### src/rtl/breath_envelope.sv
// Brightness envelope generator: produces a PWM duty word that ramps, holds
// or blinks, and only hands a new value to the PWM stage at its period start.
module breath_envelope #(
  parameter int unsigned DUTY_W   = 14,
  parameter int unsigned PERIOD   = 10000,
  parameter int unsigned STEP_DIV = 10000
) (
  input  logic              clk,
  input  logic              rst_n,
  input  logic [1:0]        mode,
  input  logic [DUTY_W-1:0] step,
  input  logic [7:0]        hold_hi,
  input  logic [7:0]        hold_lo,
  input  logic              pwm_sync,
  output logic [DUTY_W-1:0] duty,
  output logic              duty_valid,
  output logic [2:0]        phase,
  output logic              cycle_done
);

  localparam int unsigned PS_W  = (STEP_DIV > 1) ? $clog2(STEP_DIV) : 1;
  localparam int unsigned SUM_W = DUTY_W + 1;
  localparam int unsigned HLD_W = 8;

  localparam logic [PS_W-1:0]   PS_LAST  = PS_W'(STEP_DIV - 1);
  localparam logic [DUTY_W-1:0] LVL_MAX  = DUTY_W'(PERIOD);
  localparam logic [SUM_W-1:0]  SUM_MAX  = SUM_W'(PERIOD);
  localparam logic [HLD_W-1:0]  HLD_ONE  = HLD_W'(1);

  localparam logic [1:0] MODE_OFF     = 2'd0;
  localparam logic [1:0] MODE_ON      = 2'd1;
  localparam logic [1:0] MODE_BREATHE = 2'd2;
  localparam logic [1:0] MODE_BLINK   = 2'd3;

  typedef enum logic [2:0] {
    IDLE    = 3'd0,
    RISE    = 3'd1,
    HOLD_HI = 3'd2,
    FALL    = 3'd3,
    HOLD_LO = 3'd4
  } state_t;

  state_t             state_q, state_d;
  logic [DUTY_W-1:0]  level_q, level_d;
  logic [HLD_W-1:0]   hold_q, hold_d;
  logic [1:0]         mode_q;
  logic [PS_W-1:0]    ps_q;
  logic               cycle_done_d;
  logic               tick;
  logic [SUM_W-1:0]   rise_sum;

  assign tick  = (ps_q == PS_LAST);
  assign phase = state_q;

  // State register
  always_ff @(posedge clk) begin
    if (!rst_n) begin
      state_q <= IDLE;
    end else begin
      state_q <= state_d;
    end
  end

  // Next state, next level/hold and end-of-cycle pulse; mode change beats tick
  always_comb begin
    state_d      = state_q;
    level_d      = level_q;
    hold_d       = hold_q;
    cycle_done_d = 1'b0;
    rise_sum     = {1'b0, level_q} + {1'b0, step};

    if (mode != mode_q) begin
      case (mode)
        MODE_OFF: begin
          state_d = IDLE;
          level_d = '0;
        end
        MODE_ON: begin
          state_d = IDLE;
          level_d = LVL_MAX;
        end
        MODE_BREATHE: begin
          state_d = RISE;
          level_d = '0;
        end
        default: begin
          state_d = HOLD_HI;
          level_d = LVL_MAX;
          hold_d  = hold_hi;
        end
      endcase
    end else if (tick) begin
      case (state_q)
        RISE: begin
          if (rise_sum >= SUM_MAX) begin
            level_d = LVL_MAX;
            state_d = HOLD_HI;
            hold_d  = hold_hi;
          end else begin
            level_d = rise_sum[DUTY_W-1:0];
          end
        end
        HOLD_HI: begin
          if (hold_q == '0) begin
            if (mode == MODE_BREATHE) begin
              state_d = FALL;
            end else begin
              level_d = '0;
              state_d = HOLD_LO;
              hold_d  = hold_lo;
            end
          end else begin
            hold_d = hold_q - HLD_ONE;
          end
        end
        FALL: begin
          if (step >= level_q) begin
            level_d = '0;
            state_d = HOLD_LO;
            hold_d  = hold_lo;
          end else begin
            level_d = level_q - step;
          end
        end
        HOLD_LO: begin
          if (hold_q == '0) begin
            cycle_done_d = 1'b1;
            if (mode == MODE_BREATHE) begin
              state_d = RISE;
            end else begin
              level_d = LVL_MAX;
              state_d = HOLD_HI;
              hold_d  = hold_hi;
            end
          end else begin
            hold_d = hold_q - HLD_ONE;
          end
        end
        default: ;
      endcase
    end
  end

  // Envelope datapath, free-running prescaler and registered pulses
  always_ff @(posedge clk) begin
    if (!rst_n) begin
      level_q    <= '0;
      hold_q     <= '0;
      mode_q     <= MODE_OFF;
      ps_q       <= '0;
      cycle_done <= 1'b0;
    end else begin
      level_q    <= level_d;
      hold_q     <= hold_d;
      mode_q     <= mode;
      ps_q       <= tick ? '0 : ps_q + PS_W'(1);
      cycle_done <= cycle_done_d;
    end
  end

  // Duty shadow: captures the pre-edge level only at PWM period start
  always_ff @(posedge clk) begin
    if (!rst_n) begin
      duty       <= '0;
      duty_valid <= 1'b0;
    end else begin
      duty_valid <= pwm_sync;
      if (pwm_sync) begin
        duty <= level_q;
      end
    end
  end

endmodule

### config.mk
export PLATFORM = ihp-sg13g2
export DESIGN_NAME = breath_envelope
export DESIGN_NICKNAME = d
export VERILOG_FILES = /design/src/rtl/breath_envelope.sv
export SDC_FILE = /design/constraint.sdc
export NUM_CORES = 1
export LEC_CHECK = 0
export ABC_CLOCK_PERIOD_IN_PS = 4800
export BUFFER_PORTS_ARGS = -buffer_cell sg13g2_buf_2
export CORE_ASPECT_RATIO = 0.8
export CORE_MARGIN = 24
export CORE_UTILIZATION = 45
export DETAILED_ROUTE_END_ITERATION = 16
export GPL_TIMING_DRIVEN = 0
export SLEW_MARGIN = 10
export SYNTH_ARGS = -nofsm -noshare
export SYNTH_HDL_FRONTEND = slang
export SYNTH_SLANG_ARGS = --single-unit
### constraint.sdc
create_clock -name clk -period 4.8 [get_ports clk]
set_clock_uncertainty 0.05 [all_clocks]
set_input_delay 0.48 -clock clk [delete_from_list [all_inputs] [get_ports clk]]
set_output_delay 0.48 -clock clk [all_outputs]
set_load 0.01 [all_outputs]
==> results of run 1 <==
-- final cells by class --
type	count	area share [%]
Inverter	31	1.69
Buffer	55	7.53
Timing Repair Buffer	65	5.09
Tie cell	57	3.88
Multi-Input combinational cell	530	48.2
Clock buffer	17	7.03
Clock inverter	7	0.358
Sequential cell	57	26.2
-- metrics by stage --
stage | instances | cell area, sq um | hold WS [ps]
3_5_place_dp | 795 | 9870 | 245
4_1_cts | 819 | 10700 | 254
6_report | 819 | 10700 | 251
3_3_place_gp | 769 | 9680 | 232
2_1_floorplan | 730 | 9320 | 220
5_1_grt | 819 | 10700 | 272
-- flip-flops by register name, summed over array words and instances, names as in the netlist --
name,flops
cycle_done,1
duty,14
duty_valid,1
hold_q,8
level_q,14
mode_q,2
phase,3
ps_q,14
-- cell usage in the layout, fill, tap and decap left out, drive strengths merged, types with 7 or more instances in the layout --
| cell type | synthesis | routed |
|---|---|---|
| a22oi | 18 | 18 |
| o21ai | 61 | 61 |
| xnor2 | 21 | 21 |
| nor2b | 21 | 21 |
| nand3 | 21 | 21 |
| inv | 31 | 38 |
| nor3 | 24 | 24 |
| nand4 | 10 | 10 |
| tiehi | 1 | 57 |
| buf | 55 | 137 |
| or3 | 7 | 7 |
| xor2 | 10 | 10 |
| and2 | 18 | 18 |
| a221oi | 25 | 25 |
| nand2b | 34 | 34 |
| a21o | 13 | 13 |
| nand2 | 75 | 75 |
| a21oi | 62 | 62 |
| or2 | 9 | 9 |
| nor2 | 75 | 75 |
| dfrbpq | 57 | 57 |
| nor4 | 12 | 12 |
-- metal layers --
layer	GRT usage, %	vias up	wire, microns
Metal1	-	2596	-
Metal2	17.9	2288	10000
Metal3	14.0	135	9910
Metal4	0.0976	3	742
Metal5	0	-	26
-- cell families after synthesis --
group	after synthesis	synth area share, %
AND/OR/NAND/NOR	315	30.8
AO/OA/AOI/OAI	179	20.7
buffers and inverters	86	11.0
flip-flops	57	31.3
XOR/XNOR	31	5.05
multiplexers	5	1.02
other	1	0.0814
-- cells in the mapped netlist, types with 4 or more instances --
library cell  instances
buf_2                 9
and2_1               18
nor2_1               72
a21o_1               12
nand3_1              21
nor3_1               22
nand4_1              10
a21oi_1              61
nand2b_1             34
xnor2_1              21
mux2_1                5
xor2_1               10
dfrbpq_1             57
nor4_1               12
or3_1                 4
nor2b_1              15
nor2b_2               6
and3_1                4
inv_1                27
a22oi_1              18
buf_8                10
buf_4                15
or2_1                 7
nand2_1              74
a221oi_1             25
buf_1                18
o21ai_1              61
-- worst paths after layout --
| path | endpoint | slack [ps] | cells after the start |
|---|---|---|---|
| setup / recovery | hold_q[2]$_SDFFE_PN0P_ | 1570 | 20 |
| hold / removal | ps_q[0]$_SDFF_PP0_ | 250 | 1 |
| setup reg to reg | hold_q[2]$_SDFFE_PN0P_ | 1570 | 20 |
| hold reg to reg | ps_q[0]$_SDFF_PP0_ | 250 | 1 |
-- power groups by stage --
stage	Combinational [mW]	Clock, mW	Sequential (mW)
6_report	0.258	0.704	0.678
5_1_grt	0.286	0.740	0.679
2_1_floorplan	0.192	0	0.682
3_5_place_dp	0.254	0	0.683
3_3_place_gp	0.245	0	0.683
4_1_cts	0.255	0.715	0.678
==> results.json, run 1 <==
{
  "die_area_sq_um": 35700,
  "postCtsHoldBufs": 0,
  "pin_count": 54,
  "pwr-share-clk_pct": 42.9,
  "start_util_pct": 47.0,
  "grt_pass1_wl_microns": 32800,
  "syn-instance-count": 674,
  "final_core_util_pct": 56.1,
  "hold_class": "flop to flop",
  "path_class": "flop to flop",
  "slew-limit-headroom_pct": 80.8,
  "syn_area_sq_um": 8920,
  "peakVddDrop_uv": 3170,
  "critPathLaunchType": "flop",
  "seqPwrFrac_pct": 41.3,
  "ff_latch_area_sq_um": 2790,
  "grt_pass1_vias": 5053,
  "worstSkewPairLatency_ps": 300,
  "cts_sinks": 57,
  "cts_tree": "done",
  "grt_max_degree": 17,
  "min_period_over_period_pct": 67.3,
  "setup_violations": 0,
  "num_vias": 5022,
  "routed_wl_microns": 20700,
  "rsz0062_at_grt": "no",
  "critPathMaxStageDelay_ps": 210,
  "ys.flop_type": "dfrbpq_1",
  "combPwrFrac_pct": 15.8,
  "p_leak_nw": 583,
  "worstPathArrival_ps": 3340,
  "avgViaCountPerCell": 6.13,
  "setup_ws_ps": 1570,
  "postCtsResizedCells": 0,
  "drv_fanout": 1,
  "intPower_mw": 1.28,
  "dpl.hpwl_microns": 16600,
  "cts_buffers": 17,
  "grt_overflow": 0,
  "fin_crit_ps": 3230,
  "core_sq_um": 19000,
  "synth_cell_types": 41,
  "crit_family": "compound AO/OA/AOI/OAI gates",
  "dr.pass1.iters": 4,
  "power.switching_mw": 0.360,
  "final_max_slew_viol_count": 0,
  "grt_use_total_pct": 7.92,
  "slowest_stage": "dfrbpq_1",
  "cap_viol_max_count": 0,
  "drc_errors": 0,
  "taps": 0,
  "synth_area_leader_cell": "dfrbpq_1",
  "yosysWarnings": 1,
  "r2r-start": "level_q[1]$_SDFFE_PN0P_",
  "min_from": "ps_q[0]$_SDFF_PP0_",
  "max_clock_freq_mhz": 310,
  "path_max_fanout": 8,
  "layout-drive-gt1-share_pct": 14.3,
  "wire_per_inst_microns": 25.3,
  "ys_ff_latch": 57,
  "portBuffers": 39,
  "critical_path_buf_inv_count": 8,
  "cts-htree-levels": 4,
  "multiInputGateArea_sq_um": 5140,
  "cts_setup_buffers": 0,
  "nNetsFinal": 849,
  "gp_congestion": 0.493,
  "area_delta_synth_final_pct": 19.5,
  "powerDensity_nw_per_um2": 154,
  "startpoint": "level_q[1]$_SDFFE_PN0P_",
  "finalSetupTns_ps": 0,
  "violations": "fanout limit",
  "first_iter_violations": 351,
  "synthDominantCellAreaShare_pct": 31.3,
  "run_status": "finished, violations left",
  "crit_top_cell": "a221oi_1",
  "dp_slack_ps": 1350,
  "die_w_microns": 205,
  "cts.clk_slew.worst_paths_ps": 30,
  "switching_share_pct": 21.9,
  "yosysSeqAreaShare_pct": 31.3,
  "cp-end-kind": "flop",
  "fp.dieH_microns": 174,
  "root_buffer": "buf_8",
  "diodes": 0,
  "antenna_left": 0,
  "synth.area.top_cells": "dfrbpq_1 31%, a21oi_1 6.2%, o21ai_1 6.2%, nand2_1 6.0%, nor2_1 5.9%",
  "antenna_found_initial": 0,
  "required_ps": 4920,
  "std_cell_rows": 32,
  "n_fill_cell": 1095,
  "p_total_mw": 1.64,
  "tightest_slew_ps": 482,
  "path_cells": "buf_16 > buf_1 > a22oi_1 > a21o_2 > a221oi_1 > buf_4 > o21ai_1 > nor2_2 > or3_1 > and4_2 > o21ai_1 > a221oi_1 > buf_4 > buf_1 > a221oi_1 > buf_4 > buf_16 > buf_1 > a221oi_1 > nor3_2",
  "clockBufferDepth": 2,
  "hold_violations": 0,
  "avgSynthCellArea_sq_um": 13.2
}
(Power assumes the default switching activity.)
==> run 2: changes to the inputs <==
--- a/config.mk
+++ b/config.mk
@@ -5,13 +5,14 @@
 export SDC_FILE = /design/constraint.sdc
 export NUM_CORES = 1
 export LEC_CHECK = 0
-export ABC_CLOCK_PERIOD_IN_PS = 4800
+export ABC_CLOCK_PERIOD_IN_PS = 2600
 export BUFFER_PORTS_ARGS = -buffer_cell sg13g2_buf_2
 export CORE_ASPECT_RATIO = 0.8
 export CORE_MARGIN = 24
 export CORE_UTILIZATION = 45
 export DETAILED_ROUTE_END_ITERATION = 16
 export GPL_TIMING_DRIVEN = 0
+export PLACE_DENSITY = 0.66
 export SLEW_MARGIN = 10
 export SYNTH_ARGS = -nofsm -noshare
 export SYNTH_HDL_FRONTEND = slang
==> constraint.sdc (replaced) <==
create_clock -name clk -period 2.6 [get_ports clk]
set_clock_uncertainty 0.05 [all_clocks]
set_input_delay 0.26 -clock clk [delete_from_list [all_inputs] [get_ports clk]]
set_output_delay 0.26 -clock clk [all_outputs]
set_load 0.01 [all_outputs]
==> results.json, run 2 (synthesis gave the netlist of run 1 again) <==
{
  "run_status": "finished, violations left",
  "violations": "fanout limit, setup timing",
  "die_area_sq_um": 35700,
  "tightest_slew_ps": 446,
  "cts-htree-levels": 4,
  "final_core_util_pct": 60.0,
  "antenna_left": 0,
  "worstSkewPairLatency_ps": 300,
  "grt_max_degree": 17,
  "drv_fanout": 1,
  "grt_overflow": 0,
  "critPathMaxStageDelay_ps": 250,
  "rr_worst_depth": 23,
  "area_delta_synth_final_pct": 27.8,
  "fp.dieH_microns": 174,
  "cts_buffers": 17,
  "dpl.hpwl_microns": 17000,
  "postCtsHoldBufs": 0,
  "rsz0062_at_grt": "yes",
  "start_util_pct": 47.0,
  "grt_use_total_pct": 8.32,
  "path_class": "flop to flop",
  "path_max_fanout": 8,
  "final_max_slew_viol_count": 0,
  "first_iter_violations": 457,
  "cts_sinks": 57,
  "num_vias": 5389,
  "powerDensity_nw_per_um2": 272,
  "die_w_microns": 205,
  "p_total_mw": 3.10,
  "drc_errors": 0,
  "gp_congestion": 0.498,
  "worstPathArrival_ps": 2880,
  "fin_crit_ps": 2750,
  "cap_viol_max_count": 0,
  "crit_family": "buffers and inverters",
  "portBuffers": 39,
  "slowest_stage": "a221oi_1",
  "routed_wl_microns": 22300,
  "reg_top3": "duty: 14 flops, level_q: 14 flops, ps_q: 14 flops",
  "cp-end-kind": "flop",
  "diodes": 0,
  "p_leak_nw": 548,
  "grt_pass1_wl_microns": 34700,
  "core_sq_um": 19000,
  "cp.depth": 23,
  "mostFrequentLayoutCells": "70 x buf_1, 70 x nor2_1, 70 x nand2_1, 63 x buf_2, 61 x o21ai_1",
  "grt_pass1_vias": 5420,
  "clockBufferDepth": 2,
  "critical_path_buf_inv_count": 11,
  "avgViaCountPerCell": 6.19,
  "path_cells": "buf_8 > buf_16 > nor2_2 > or3_2 > buf_8 > nor4_2 > a221oi_1 > buf_2 > buf_2 > o21ai_1 > nand2_1 > a221oi_1 > buf_1 > nor4_2 > a221oi_1 > buf_4 > buf_16 > a221oi_1 > buf_4 > buf_16 > buf_16 > o21ai_1 > and2_1",
  "r2r-start": "level_q[5]$_SDFFE_PN0P_",
  "required_ps": 2720,
  "critPathLaunchType": "flop",
  "nNetsFinal": 901,
  "hold_violations": 0,
  "layout-drive-gt1-share_pct": 19.1,
  "root_buffer": "buf_8",
  "taps": 0,
  "cts_tree": "done",
  "std_cell_rows": 32,
  "setup_ws_ps": -154,
  "final_cell_count_no_fill": 871,
  "cts.clk_slew.worst_paths_ps": 30,
  "min_from": "rst_n",
  "dpl.cell_count": 795,
  "whs_path_depth": 3,
  "pin_count": 54,
  "rrSetupSlack_ps": -150,
  "startpoint": "level_q[5]$_SDFFE_PN0P_",
  "max_clock_freq_mhz": 363,
  "dr.pass1.iters": 5,
  "setup_violations": 21,
  "peakVddDrop_uv": 5350,
  "slew-limit-headroom_pct": 82.2,
  "wire_per_inst_microns": 25.6,
  "hold_class": "input port to flop",
  "antenna_found_initial": 0,
  "n_fill_cell": 1056,
  "min_period_over_period_pct": 106
}
[run 2: changes by cell type in the layout (fill, tap and decap cells not counted), sizes merged]
cell  before  now
buf      137  189
[run 2: through the flow]
stage | setup TNS (ps) | cell area [sq um] | hold WS [ps] | setup WS [ps]
6_report | -2340 | 11400 | 117 | -154
5_1_grt | -5370 | 11400 | 118 | -295
4_1_cts | -617 | 11100 | 108 | -70.8
3_5_place_dp | -10050 | 9870 | 245 | -667
3_3_place_gp | -1230 | 9680 | 236 | -118
2_1_floorplan | 0 | 9320 | 220 | 276
[run 2: power by group]
part / internal [mW] / total (mW) / switching (mW)
Sequential: 1.23 / 1.25 / 0.0187
Combinational: 0.261 / 0.568 / 0.307
Clock: 0.927 / 1.28 / 0.356
[run 2: what timing repair did]
| action | in CTS | in global routing |
|---|---|---|
| gates resized for setup | 28 | 37 |
| setup buffers | 37 | 21 |
| endpoints found under the setup margin | 24 | 25 |
| hold endpoints to repair | 0 | 0 |
| pin swaps | 32 | 39 |
[run 2: layout make-up]
type,count,area (sq um),share of cell area (%)
repair buffers,119,1180,10.4
tie cells,57,414,3.63
multi-input cells,530,5280,46.4
plain buffers,53,751,6.59
clock buffers,17,749,6.58
inverters,31,180,1.58
flip-flops and latches,57,2800,24.5
clock inverters,7,38.1,0.334
[run 2: layer usage]
layer / routed length (microns) / track usage (%) / vias up
Metal5: 0 / 0 / -
Metal4: 1300 / 0.183 / 0
Metal3: 10200 / 14.1 / 244
Metal2: 10800 / 19.5 / 2442
Metal1: - / - / 2703
[run 2: worst reg2reg max path: stages (launching register included)]
cell and delay [ps]:
dfrbpq_1 180, buf_8 80, buf_16 60, nor2_2 20
or3_2 180, buf_8 90, nor4_2 130, a221oi_1 90
buf_2 110, buf_2 100, o21ai_1 100, nand2_1 100
a221oi_1 250, buf_1 150, nor4_2 50, a221oi_1 120
buf_4 160, buf_16 70, a221oi_1 80, buf_4 130
buf_16 80, buf_16 70, o21ai_1 100, and2_1 110
[run 2: worst paths after layout]
path	end
min reg2reg	duty[11]$_SDFFE_PN0P_
max reg2reg	hold_q[0]$_SDFFE_PN0P_
min	phase[1]$_SDFFE_PN0P_
max	hold_q[0]$_SDFFE_PN0P_
